--- src/rtl/sram_ctrl_pkg.sv ---
// Shared definitions for the two-port SRAM arbiter: FSM encodings, widths, port ids.
// Pure declarations, no logic and no latency.
// No flow control of its own.
package sram_ctrl_pkg;

  localparam int ADDR_W     = 5;
  localparam int MEM_ADDR_W = 8;
  localparam int DATA_W     = 8;

  // Requester identity, also used as the last-grant / owner encoding.
  localparam logic PORT_A = 1'b0;
  localparam logic PORT_B = 1'b1;

  typedef enum logic [1:0] {
    IDLE   = 2'd0,
    ACCESS = 2'd1,
    RESP   = 2'd2
  } state_t;

  // The SRAM is wider than the 32-word window we expose, so the upper
  // address bits are always driven to zero.
  function automatic logic [MEM_ADDR_W-1:0] mem_addr(input logic [ADDR_W-1:0] addr);
    return {{(MEM_ADDR_W - ADDR_W){1'b0}}, addr};
  endfunction

endpackage

--- src/rtl/sram_rr_pick2.sv ---
// Two-way round-robin picker: chooses A or B among active requests.
// Purely combinational, zero latency.
// No backpressure; the caller decides when the choice is consumed.
module sram_rr_pick2
  import sram_ctrl_pkg::*;
(
  input  logic a_req,
  input  logic b_req,
  input  logic last_gnt,
  output logic winner
);

  // A lone requester always wins; on a tie the port not granted last wins.
  always_comb begin
    winner = PORT_A;
    if (a_req && b_req) begin
      winner = (last_gnt == PORT_A) ? PORT_B : PORT_A;
    end else if (b_req) begin
      winner = PORT_B;
    end
  end

endmodule

--- src/rtl/sram_arb_2p.sv ---
// Two-port arbiter serialising A/B word accesses onto one SRAM, with timeout.
// Latency: gnt one cycle after request sampled, done one cycle after memory done (3 cycles min).
// Backpressure: requests are held until gnt; only sampled in IDLE, dropped requests are ignored.
module sram_arb_2p
  import sram_ctrl_pkg::*;
#(
  parameter int TIMEOUT = 15
) (
  input  logic                  clk,
  input  logic                  rst,

  input  logic                  a_req,
  input  logic                  a_we,
  input  logic [ADDR_W-1:0]     a_addr,
  input  logic [DATA_W-1:0]     a_wdata,
  output logic                  a_gnt,
  output logic                  a_done,
  output logic [DATA_W-1:0]     a_rdata,
  output logic                  a_err,

  input  logic                  b_req,
  input  logic                  b_we,
  input  logic [ADDR_W-1:0]     b_addr,
  input  logic [DATA_W-1:0]     b_wdata,
  output logic                  b_gnt,
  output logic                  b_done,
  output logic [DATA_W-1:0]     b_rdata,
  output logic                  b_err,

  output logic                  mem_read,
  output logic                  mem_write,
  output logic [MEM_ADDR_W-1:0] mem_read_addr,
  output logic [MEM_ADDR_W-1:0] mem_write_addr,
  output logic [DATA_W-1:0]     mem_wr_data,
  input  logic [DATA_W-1:0]     mem_rd_data,
  input  logic                  mem_rd_done,
  input  logic                  mem_wr_done
);

  // Counter is at least 4 bits, wider only if TIMEOUT needs it.
  localparam int CNT_W = ($clog2(TIMEOUT + 1) > 4) ? $clog2(TIMEOUT + 1) : 4;

  state_t              state;
  state_t              state_nxt;

  logic                last_gnt;
  logic                winner;
  logic                owner;

  logic                we_q;
  logic [ADDR_W-1:0]   addr_q;
  logic [DATA_W-1:0]   wdata_q;
  logic [CNT_W-1:0]    cnt;

  logic                take;
  logic                fin_ok;
  logic                fin_to;
  logic [DATA_W-1:0]   rsp_data;

  sram_rr_pick2 u_pick (
    .a_req    (a_req),
    .b_req    (b_req),
    .last_gnt (last_gnt),
    .winner   (winner)
  );

  // State register; reset aborts any access in flight.
  always_ff @(posedge clk or posedge rst) begin
    if (rst) begin
      state <= IDLE;
    end else begin
      state <= state_nxt;
    end
  end

  // Next state plus the transaction events that the datapath registers act on.
  // Only the done input matching the latched direction is looked at.
  always_comb begin
    state_nxt = state;
    take      = 1'b0;
    fin_ok    = 1'b0;
    fin_to    = 1'b0;
    case (state)
      IDLE: begin
        if (a_req || b_req) begin
          take      = 1'b1;
          state_nxt = ACCESS;
        end
      end
      ACCESS: begin
        if (we_q ? mem_wr_done : mem_rd_done) begin
          fin_ok    = 1'b1;
          state_nxt = RESP;
        end else if (cnt == CNT_W'(TIMEOUT - 1)) begin
          fin_to    = 1'b1;
          state_nxt = RESP;
        end
      end
      RESP: begin
        state_nxt = IDLE;
      end
      default: begin
        state_nxt = IDLE;
      end
    endcase
  end

  // Read data is only meaningful for a successful read; writes and timeouts return zero.
  always_comb begin
    rsp_data = '0;
    if (fin_ok && !we_q) begin
      rsp_data = mem_rd_data;
    end
  end

  // Latch the winner's command when it is accepted and remember who got the grant.
  always_ff @(posedge clk or posedge rst) begin
    if (rst) begin
      last_gnt <= PORT_B;
      owner    <= PORT_A;
      we_q     <= 1'b0;
      addr_q   <= '0;
      wdata_q  <= '0;
    end else if (take) begin
      last_gnt <= winner;
      owner    <= winner;
      we_q     <= (winner == PORT_B) ? b_we    : a_we;
      addr_q   <= (winner == PORT_B) ? b_addr  : a_addr;
      wdata_q  <= (winner == PORT_B) ? b_wdata : a_wdata;
    end
  end

  // Grant pulses during the first ACCESS cycle only.
  always_ff @(posedge clk or posedge rst) begin
    if (rst) begin
      a_gnt <= 1'b0;
      b_gnt <= 1'b0;
    end else begin
      a_gnt <= take && (winner == PORT_A);
      b_gnt <= take && (winner == PORT_B);
    end
  end

  // Count elapsed ACCESS cycles; saturates so a huge TIMEOUT cannot wrap it.
  always_ff @(posedge clk or posedge rst) begin
    if (rst) begin
      cnt <= '0;
    end else if (state != ACCESS) begin
      cnt <= '0;
    end else if (cnt != {CNT_W{1'b1}}) begin
      cnt <= cnt + 1'b1;
    end
  end

  // Completion: done pulses in RESP; rdata/err are held per port until that port's next done.
  always_ff @(posedge clk or posedge rst) begin
    if (rst) begin
      a_done  <= 1'b0;
      b_done  <= 1'b0;
      a_err   <= 1'b0;
      b_err   <= 1'b0;
      a_rdata <= '0;
      b_rdata <= '0;
    end else begin
      a_done <= 1'b0;
      b_done <= 1'b0;
      if (fin_ok || fin_to) begin
        if (owner == PORT_A) begin
          a_done  <= 1'b1;
          a_err   <= fin_to;
          a_rdata <= rsp_data;
        end else begin
          b_done  <= 1'b1;
          b_err   <= fin_to;
          b_rdata <= rsp_data;
        end
      end
    end
  end

  // Strobes decode straight from state so an asynchronous reset drops them at once.
  assign mem_read       = (state == ACCESS) && !we_q;
  assign mem_write      = (state == ACCESS) &&  we_q;
  assign mem_read_addr  = mem_addr(addr_q);
  assign mem_write_addr = mem_addr(addr_q);
  assign mem_wr_data    = wdata_q;

  // Structural invariants of the arbiter.
  a_strobe_excl: assert property (@(posedge clk) disable iff (rst) !(mem_read && mem_write));
  a_gnt_excl:    assert property (@(posedge clk) disable iff (rst) !(a_gnt && b_gnt));
  a_done_excl:   assert property (@(posedge clk) disable iff (rst) !(a_done && b_done));

endmodule

--- config.mk ---
export PLATFORM = asap7
export DESIGN_NAME = sram_arb_2p
export DESIGN_NICKNAME = d
export VERILOG_FILES = /design/src/rtl/sram_ctrl_pkg.sv /design/src/rtl/sram_rr_pick2.sv /design/src/rtl/sram_arb_2p.sv
export SDC_FILE = /design/constraint.sdc
export NUM_CORES = 1
export LEC_CHECK = 0
export ABC_CLOCK_PERIOD_IN_PS = 170
export BUFFER_PORTS_ARGS = -buffer_cell BUFx2_ASAP7_75t_R
export CORE_MARGIN = 0.5
export CORE_UTILIZATION = 45
export CORNER = BC
export DETAILED_ROUTE_END_ITERATION = 6
export GPL_TIMING_DRIVEN = 0
export MAX_ROUTING_LAYER = M5
export PLACE_DENSITY = 0.82
export SYNTH_ARGS = -nofsm -noshare
export SYNTH_HDL_FRONTEND = slang
export SYNTH_SLANG_ARGS = --single-unit
--- constraint.sdc ---
# times in ps, capacitances in fF
create_clock -name clk -period 170 [get_ports clk]
set_input_delay 25.5 -clock clk [delete_from_list [all_inputs] [get_ports clk]]
set_output_delay 25.5 -clock clk [all_outputs]
set_load 5 [all_outputs]
==> impl_results.md, run 1 <==
- Outcome: finished with violations
- Violations in the final reports: negative setup slack
- Drt wl/cell: 1.55 um
- # diodes: 0
- M4 WL: 78 um
- Top-Level Pins: 90
- Largest net degree at the start of global routing: between 40 and 50
- First-pass iteration count of the detailed router: 4
- Slowest cell on the critical path: DFFASRHQNx1
- Nature of the critical path endpoint: register
- Cell Pwr Density: about 49000 nW/um2
- Worst-path cell chain: AND2x2 > AND3x2 > BUFx4f > AND4x1 > AO21x2
- Asr flop ratio synth: 100%
- Slew HR: about 13%
- Worst Path Buf+Inv: 1
- First-pass GRT wire length: between 1 and 1.5 mm
- Die X: between 9 and 10 um
- Fin cells: 434
- Area post-placement: ~40 um2
- Final Hold Violating Endpoints: 0
- DR iter-0 viols: 57
- Final setup margin: -3.23 ps
- Placed insts: a little under 400
- Core ar.: roughly 66 um2
- Clock sinks: 44
- CP max FO: 10
- Vias in the first global route: 2426
- Die height: between 9 and 10 um
- Most frequent cells in the layout: BUFx2 (126), DFFASRHQNx1 (44), TIEHIx1 (44)
- DRC Markers: 0
- FMAX: around 5800 MHz
- Cell Area, Synth: approximately 30 um2
- Hold WC Path Type: in -> reg
- Fraction of layout cells with a size suffix above 1: about 53%
- DP HPWL: 480 um
- CTS H-tree lvls: 2
- CTS tree: done
- Routed Antenna Nets: 0
- Top FF cell, synth: DFFASRHQNx1
- Family with the most delay on the worst path: simple AND/OR/NAND/NOR gates
- # rows: 30
- CTS root buffer: BUFx2
- Routed wl M3: about 350 um
- Design area: ~44 um2
- Crit path DAT: roughly 200 ps
- Vias: ~2600
- Total Routing Usage GR: about 13%
- DRT Wirelength: approximately 670 um
- Worst-case clock buffer depth: 2
- Final setup fails: 9
- Post-layout minimum cycle time: between 150 and 200 ps
- RSZ-0062 raised after global routing: true
- Vias per inst: about 6
- Nets: 415
- Setup CP Type: reg -> reg
- Clock skew: between 3 and 4 ps
- Cells after Synth: between 150 and 200
- Synth Register Bits: 44
- Worst VDD drop: between 10000 and 15000 uV
- Final Max Tran Viols: 0
- Port bufs: a little over 80
- P&R area growth vs syn: 46.4%
- Die ar.: between 80 and 90 um2
- GP Congestion: ~0.6
- Max layer used: M5
- Setup TNS: -12.6 ps
- Tightest Pin Transition: around 280 ps
- CTS buffer count: 5
- Wl on M2: 220 um
- Clock Latency Late Sink: around 40 ps
- Initial core utilization: a little under half
- Final-layout fill cell count: ~350
- Crit path required time: about 200 ps
- Leak: approximately 21 nW
- Most common cell after layout, fill and taps aside: BUFx2
- Sequential area share after synthesis: 55.1%
- Yosys cell types: 27
- Worst Setup Start Kind: register
- Post-layout util: between 60% and 70%
- Syn avg cell area: about 0.15 um2
- Final worst-path cycle share: 102%
- Gr ovfl total: 0
- Number of max-cap violations: 0
- Worst-path clk slew: about 29 ps
- Yosys warns: 1
- Worst path max stage delay: just over 50 ps
[worst min-delay path, stage by stage]
cell and delay, ps:
BUFx2 12, AND4x1 11, AO21x2 14
[power breakdown]
part	switching, mW	internal [mW]
registers	0.0590	0.585
clock network	0.126	0.0962
logic	0.759	0.560
[flip-flops by register name, indices dropped and copies added, names as in the netlist]
| signal | flops |
|---|---|
| cnt | 4 |
| b_gnt | 1 |
| a_done | 1 |
| last_gnt | 1 |
| owner | 1 |
| a_err | 1 |
| we_q | 1 |
| mem_wr_data | 8 |
| b_done | 1 |
| b_err | 1 |
| addr_q | 5 |
| state | 2 |
| a_rdata | 8 |
| b_rdata | 8 |
| a_gnt | 1 |
[worst paths after layout]
check	startpoint	to	slack, ps	cells after the start
min in group asynchronous	rst	b_rdata[5]	47	2
hold reg to reg	b_rdata[5]	b_rdata[5]	49	2
setup / recovery	we_q	b_rdata[0]	-3	5
hold / removal	mem_rd_data[5]	a_rdata[5]	6	3
max in group asynchronous	rst	last_gnt	32	2
setup reg to reg	we_q	b_rdata[0]	-3	5
[stage by stage]
stage	hold slack [ps]	power [mW]	worst slack, ps
2_1_floorplan	31.5	1.59	1.36
3_3_place_gp	43.0	1.85	-6.79
3_5_place_dp	43.2	1.87	-10.0
4_1_cts	0.128	2.17	0.152
5_1_grt	3.16	2.25	-5.20
6_report	5.58	2.18	-3.23
[synth_stat cells (3+ instances only)]
cell | instances | area share (%)
AND2x2 | 3 | 0.87
AND3x1 | 8 | 2.3
AND4x1 | 18 | 6.1
AO21x1 | 3 | 0.87
AO21x2 | 16 | 5.4
AO222x2 | 14 | 8.1
BUFx2 | 15 | 3.6
BUFx3 | 5 | 1.4
DFFASRHQNx1 | 44 | 55
INVx1 | 42 | 6.1
NAND2x1 | 6 | 1.7
OA21x2 | 3 | 1.0
[logic make-up after synthesis]
group	synth area share [%]
other	0.289
buffers and inverters	12.8
and+or+nand+nor	14.4
AOI/OAI and AO/OA	17.4
DFF	55.1
[area by class of cell]
cell class | instances | area [um2] | area share, %
Clock inverter | 1 | 0.0729 | 0.164
Inverter | 44 | 1.97 | 4.44
Tap cell | 60 | 1.75 | 3.94
Multi-Input combinational cell | 86 | 9.99 | 22.5
Clock buffer | 7 | 0.714 | 1.61
Buffer | 23 | 2.13 | 4.80
Tie cell | 50 | 2.19 | 4.93
Sequential cell | 44 | 16.7 | 37.6
Timing Repair Buffer | 119 | 8.88 | 20.0
[metal layers]
layer	global-route usage (%)	vias to the layer above
M3	20.3	214
M6	-	0
M7	-	-
M2	21.0	1370
M5	2.83	0
M1	-	960
M4	3.58	37
[repair_timing]
action / in CTS / in global routing
gates resized for setup: 17 / 2
endpoints found under the setup margin: 20 / 27
endpoints found under the hold margin: 14 / 5
hold buffers: 23 / 5
setup buffers: 5 / 2
gates cloned: 3 / 0
pin swaps: 6 / 4
Power figures use the tool's default switching activity.
==> run 2, diff against run 1 <==
--- a/config.mk
+++ b/config.mk
@@ -5,10 +5,11 @@
 export SDC_FILE = /design/constraint.sdc
 export NUM_CORES = 1
 export LEC_CHECK = 0
+export ABC_AREA = 1
 export ABC_CLOCK_PERIOD_IN_PS = 170
 export BUFFER_PORTS_ARGS = -buffer_cell BUFx2_ASAP7_75t_R
 export CORE_MARGIN = 0.5
-export CORE_UTILIZATION = 45
+export CORE_UTILIZATION = 47
 export CORNER = BC
 export DETAILED_ROUTE_END_ITERATION = 6
 export GPL_TIMING_DRIVEN = 0
==> run 2 against run 1 <==
Against the previous run:
- the run still ends with negative setup slack unresolved
- hold slack got worse by 2.5 ps
- maximum frequency barely moved
- final cell count up 20%
- wire length up 11%
- die area rose by 18%
- synthesized cell count rose by 36%
- sequential cell count unchanged
- register-to-register slack gained 3 ps
- clock skew increased by 0.59 ps
- non-clock buffer count up 11
- synthesized area increased by 26%
- combinational power grew 36%
- highest routed layer unchanged
==> impl_results.md, run 2 <==
- Cell Area, Synth: roughly 38 um2
- Reg-to-reg endpoint: a_rdata[6]
- Area occupied by multi-input gates: between 15 and 20 um2
- Most common cell after layout, fill and taps aside: BUFx2
- Tightest Pin Transition: around 56 ps
- CTS buffer count: 5
- Switching share of power: approximately 48%
- Nets: 495
- # diodes: 0
- Reg power frac: between 20 and 25%
- Yosys cell types: 30
- CP max FO: 4
- Outcome: finished with violations
- Combinational cell fraction of total power: roughly two thirds
- Most common cell in the netlist: INVx1
- Final Hold Violating Endpoints: 0
- Number of max-cap violations: 0
- Setup CP Type: reg -> out
- DRC Markers: 0
- Psw: approximately 1.3 mW
- Reg2Reg Setup Slack: -0.05 ps
- Worst R2R Start: we_q
- Clock Latency Late Sink: between 40 and 50 ps
- FMAX: ~5800 MHz
- Yosys warns: 1
- Crit path DAT: ~150 ps
- Vias in the first global route: about 2800
- First-pass iteration count of the detailed router: 2
- Total power: around 2.7 mW
- Worst Setup Start Kind: register
- Top FF cell, synth: DFFASRHQNx1
- Post-synth top area share: 43.8%
- P&R area growth vs syn: 43.2%
- Biggest area consumer among synthesized cells: DFFASRHQNx1
- Worst VDD drop: between 10000 and 15000 uV
- Routed Antenna Nets: 0
- Register-to-Register Path Depth: 9
- Final Max Tran Viols: 0
- Slew HR: 82.5%
- CTS H-tree lvls: 2
- Die ar.: ~100 um2
- Most frequent cells in the layout: BUFx2 (129), INVx1 (53), NAND2x1 (48)
- Fraction of layout cells with a size suffix above 1: 41.2%
- Leak: roughly 28 nW
- Initial core utilization: ~48%
- Synth top cells by count: INVx1 (54), NAND2x1 (49), DFFASRHQNx1 (44)
- Clock sinks: between 40 and 50
- Cells after Synth: approximately 270
- GP Congestion: slightly below 0.6
- Internal Power: 1.41 mW
- Core ar.: approximately 79 um2
- Drt wl/cell: roughly 1.4 um
- Violations in the final reports: negative setup slack
- Die X: 10.0 um
- Fin cells: 520
- WHS Path Cells: 4
- Hold WC Path Type: in -> reg
- # rows: 33
- Cell Pwr Density: roughly 50000 nW/um2
- Final-layout fill cell count: around 430
- Design area: 54.5 um2
- Asr flop ratio synth: 100%
- Register area: between 15 and 20 um2
- Min-Delay Endpoint: mem_wr_data[5]
- Worst-path clk slew: approximately 29 ps
- CTS root buffer: BUFx2
- Clock power share: between 10% and 20%
- Clock skew: approximately 3.8 ps
- DRT Wirelength: between 700 and 800 um
- First-pass GRT wire length: roughly 1.2 mm
- Dominant cells by area after synthesis: DFFASRHQNx1 (44%), NAND2x1 (11%), NAND3x1 (6.7%)
- DR iter-0 viols: 9
- Worst setup startpoint: we_q
- Sequential area share after synthesis: between 40% and 50%
- Worst-case clock buffer depth: 2
- Synth Register Bits: 44
- Syn avg cell area: between 0.1 and 0.15 um2
- Final setup fails: 3
- Post-layout util: 68.6%
- HP Start: b_wdata[5]
- Crit path required time: 145 ps
- Vias: 2862
- Placed insts: roughly 470
- Total Routing Usage GR: about an eighth
- Final setup margin: -3.25 ps
- Gr ovfl total: 0
- Final worst-path cycle share: 102%
- CTS tree: done
- Nature of the critical path endpoint: primary output
- Vias per inst: 5.50
- Post-layout minimum cycle time: 173 ps
- Largest net degree at the start of global routing: 45
- Die height: between 9 and 10 um
- RSZ-0062 raised after global routing: true
- DP HPWL: between 500 and 600 um
- Top-Level Pins: 90
- Area post-placement: ~48 um2
- Port bufs: slightly above 80
[run 2: cell count changes in the layout (fill, tap and decap cells not counted), sizes merged, moves of 12 or more]
cell,change
AND4,-18
AO21,-13
AO222,-14
AOI22,+14
BUF,+12
INV,+15
NAND2,+43
NAND3,+17
OAI21,+18
[run 2: per-layer routing]
layer / wire length, um / part of all wire [%] / global-route usage (%) / vias to the layer above
M6: 0 / 0 / - / 0
M5: 23 / 3.1 / 2.99 / 0
M1: - / - / - / 1122
M7: 0 / 0 / - / -
M4: 84 / 11 / 3.13 / 41
M2: 259 / 35 / 20.9 / 1501
M3: 383 / 51 / 19.7 / 198
[run 2: power groups by stage]
stage                     clock (mW)  combinational, mW  sequential, mW
after global routing           0.287               1.85           0.660
final                          0.274               1.79           0.653
after floorplan                    0               1.26           0.667
after CTS                      0.277               1.69           0.655
after detailed placement           0               1.55           0.675
after global placement             0               1.54           0.671
[run 2: worst max-delay path by stage]
stage | to | slack, ps
3_3_place_gp | last_gnt | -12
2_1_floorplan | addr_q[0] | 0.09
4_1_cts | mem_write | -4
5_1_grt | mem_write | -10
6_report | mem_write | -3
3_5_place_dp | last_gnt | -14
[run 2: final cells by class]
type,instances,share of cell area [%]
buffer,23,4.36
clock buffer,8,1.85
inverter,60,5.19
multi-input combinational,139,31.0
sequential,44,30.6
tap,66,3.53
tie,50,4.02
timing repair buffer,130,19.5
[run 2: kinds of logic (layout without fill, tap and decap cells)]
logic type      Yosys count  in the layout  synth area share [%]
other cells               2             50                 0.230
simple gates             93             93                  27.7
buf+inv                  83            221                  13.5
flops                    44             44                  43.8
compound gates           45             45                  14.3
xor+xnor                  1              1                 0.422
[run 2: per-stage QoR]
step                      hold WS, ps  TNS (ps)  worst slack (ps)
after floorplan                  25.0         0            0.0905
after global placement           38.0     -92.2             -11.6
after detailed placement         38.3      -143             -14.0
after CTS                        2.89     -5.21             -4.34
after global routing            0.556     -76.2             -9.69
final                            3.09     -3.35             -3.25
[run 2: critical path, stage by stage (launching register included)]
cell	delay, ps
DFFASRHQNx1	46
BUFx6f	18
INVx4	6
AND3x1	18
BUFx3	17
[run 2: what timing repair did]
item | CTS | global route
setup endpoints to repair | 22 | 30
hold endpoints to repair | 14 | 7
gates cloned | 0 | 1
pin swaps | 5 | 3
setup buffers | 9 | 5
gates resized for setup | 10 | 10
hold buffers | 28 | 2
==> run 3, diff against run 2 <==
--- a/config.mk
+++ b/config.mk
@@ -6,7 +6,7 @@
 export NUM_CORES = 1
 export LEC_CHECK = 0
 export ABC_AREA = 1
-export ABC_CLOCK_PERIOD_IN_PS = 170
+export ABC_CLOCK_PERIOD_IN_PS = 146
 export BUFFER_PORTS_ARGS = -buffer_cell BUFx2_ASAP7_75t_R
 export CORE_MARGIN = 0.5
 export CORE_UTILIZATION = 47
==> constraint.sdc (replaced) <==
# times in ps, capacitances in fF
create_clock -name clk -period 146 [get_ports clk]
set_input_delay 21.9 -clock clk [delete_from_list [all_inputs] [get_ports clk]]
set_output_delay 21.9 -clock clk [all_outputs]
set_load 5 [all_outputs]
==> run 3 against run 2 <==
Against the previous run:
- the flow still finishes with violations (negative setup slack)
- total power grew 25%
- via count grew 7.1%
- global-route usage grew 1.4 points
- combinational power grew 34%
- largest power group unchanged
==> impl_results.md, run 3 (synthesis results as in run 2) <==
- Die ar.: ~100 um2
- Fraction of layout cells with a size suffix above 1: between 50% and 60%
- Clock sinks: 44
- CTS H-tree lvls: 2
- Worst path max stage delay: ~47 ps
- DRC Markers: 0
- Placed insts: between 400 and 500
- DR iter-0 viols: 37
- Cell count along the critical path: 4
- Post-layout util: between 70% and 80%
- Worst-path cell chain: BUFx6f > INVx4 > AND3x1 > BUFx3
- Worst VDD drop: roughly 15000 uV
- Largest net degree at the start of global routing: 45
- Final setup margin: -28.7 ps
- Register-to-Register Path Depth: 7
- Top-Level Pins: 90
- # rows: 33
- Reg2Reg Setup Slack: -27 ps
- First-pass GRT wire length: ~1.3 mm
- Final setup fails: 42
- Routed Antenna Nets: 0
- Reg-to-reg endpoint: b_rdata[6]
- Setup CP Type: reg -> out
- Worst Path Buf+Inv: 3
- P&R area growth vs syn: 56.5%
- Worst R2R Start: cnt[1]
- Gr ovfl total: 0
- Total power: 3.38 mW
- Clock skew: around 4.7 ps
- Final worst-path cycle share: 120%
- Port bufs: 83
- Cell Pwr Density: 56700 nW/um2
- Most frequent cells in the layout: BUFx2 (133), INVx1 (46), DFFASRHQNx1 (44), TIEHIx1 (44), BUFx3 (35)
- Core ar.: between 70 and 80 um2
- Number of max-cap violations: 0
- Vias: a little over 3000
- FMAX: between 5000 and 6000 MHz
- Nature of the critical path endpoint: primary output
- Tightest Pin Transition: 49.0 ps
- Family with the most delay on the worst path: flip-flops
- DRT Wirelength: between 800 and 900 um
- Outcome: finished with violations
- DP HPWL: roughly 520 um
- Nets: between 500 and 600
- Drt wl/cell: roughly 1.5 um
- Worst-path clk slew: 32 ps
- Final hold slack: 5.34 ps
- Crit path required time: around 120 ps
- Final-layout fill cell count: between 300 and 400
- Post-layout minimum cycle time: 175 ps
- Most common cell after layout, fill and taps aside: BUFx2
- # diodes: 0
- Vias in the first global route: roughly 3000
- GP Congestion: between 0.5 and 0.6
- Area post-placement: 48.6 um2
- Crit path DAT: 153 ps
- First-pass iteration count of the detailed router: 3
- Design area: between 50 and 60 um2
- CP max FO: 5
- Violations in the final reports: negative setup slack
- Worst-case clock buffer depth: 2
- Slowest cell on the critical path: DFFASRHQNx1
- Initial core utilization: approximately 48%
- Final Hold Violating Endpoints: 0
- Total Routing Usage GR: 13.8%
- Fin cells: 557
- Die height: 10.0 um
- Die X: 10.0 um
- RSZ-0062 raised after global routing: true
- Setup TNS: -778 ps
- Slew HR: 84.7%
- CTS tree: done
- Clock Latency Late Sink: about 42 ps
- Final Max Tran Viols: 0
- CTS root buffer: BUFx2
- Worst Setup Start Kind: register
- Worst setup startpoint: we_q
- Hold WC Path Type: in -> async
- Leak: between 30 and 40 nW
- Vias per inst: about 5.5
- Pre-CTS WS: -34.6 ps
- CTS buffer count: 5
- CP endpoint: mem_write
[run 3: cell types whose count changed in the layout (fill, tap and decap cells not counted), moves of 3 or more]
cell     before  now
NOR3x1        8    5
BUFx12        3    0
NOR3x2        0    3
NAND2x2       5   20
BUFx6f        9   16
NAND2x1      48   33
INVx1        53   46
BUFx3        14   35
BUFx12f       4    8
INVx3         3    6
INVx2         2    9
BUFx2       129  133
[run 3: worst register-to-register path: stages, from the launching register on]
cell and delay, ps:
DFFASRHQNx1 60, INVx1 12, NAND2x1 11, NOR2x1 11, OAI21x1 22, BUFx6f 21, OAI21x1 11, NAND2x2 11
[run 3: what timing repair did]
item | in CTS | in global routing
gates resized for setup | 46 | 36
cloned | 5 | 0
pin swaps | 23 | 26
setup endpoints to repair | 46 | 58
hold buffers | 45 | 13
setup buffers | 19 | 3
endpoints found under the hold margin | 14 | 15
[run 3: cell type report]
class,instances,area (um2),area share (%)
clock inverter,3,0.219,0.367
multi-input combinational,139,18.1,30.3
clock buffer,5,0.365,0.612
sequential,44,16.7,28.0
timing repair buffer,170,14.8,24.9
tap,66,1.92,3.23
tie,50,2.19,3.67
buffer,20,2.33,3.92
inverter,60,2.93,4.92
[run 3: power breakdown]
| part | internal, mW | total, mW | switching (mW) |
|---|---|---|---|
| Combinational | 1.01 | 2.40 | 1.39 |
| Clock | 0.0588 | 0.216 | 0.158 |
| Sequential | 0.681 | 0.765 | 0.0837 |
[run 3: worst min path at each step]
stage,cells after the start,end
2_1_floorplan,2,addr_q[1]
3_3_place_gp,3,mem_wr_data[7]
3_5_place_dp,3,mem_wr_data[7]
4_1_cts,4,addr_q[3]
5_1_grt,4,b_gnt
6_report,4,b_gnt
[run 3: metal layers]
metal / vias to the layer above / wire [um] / track usage (%)
M7: - / 0 / -
M6: 0 / 0 / -
M5: 0 / 28 / 3.25
M4: 38 / 96 / 3.09
M3: 224 / 470 / 23.1
M2: 1608 / 265 / 22.1
M1: 1195 / - / -
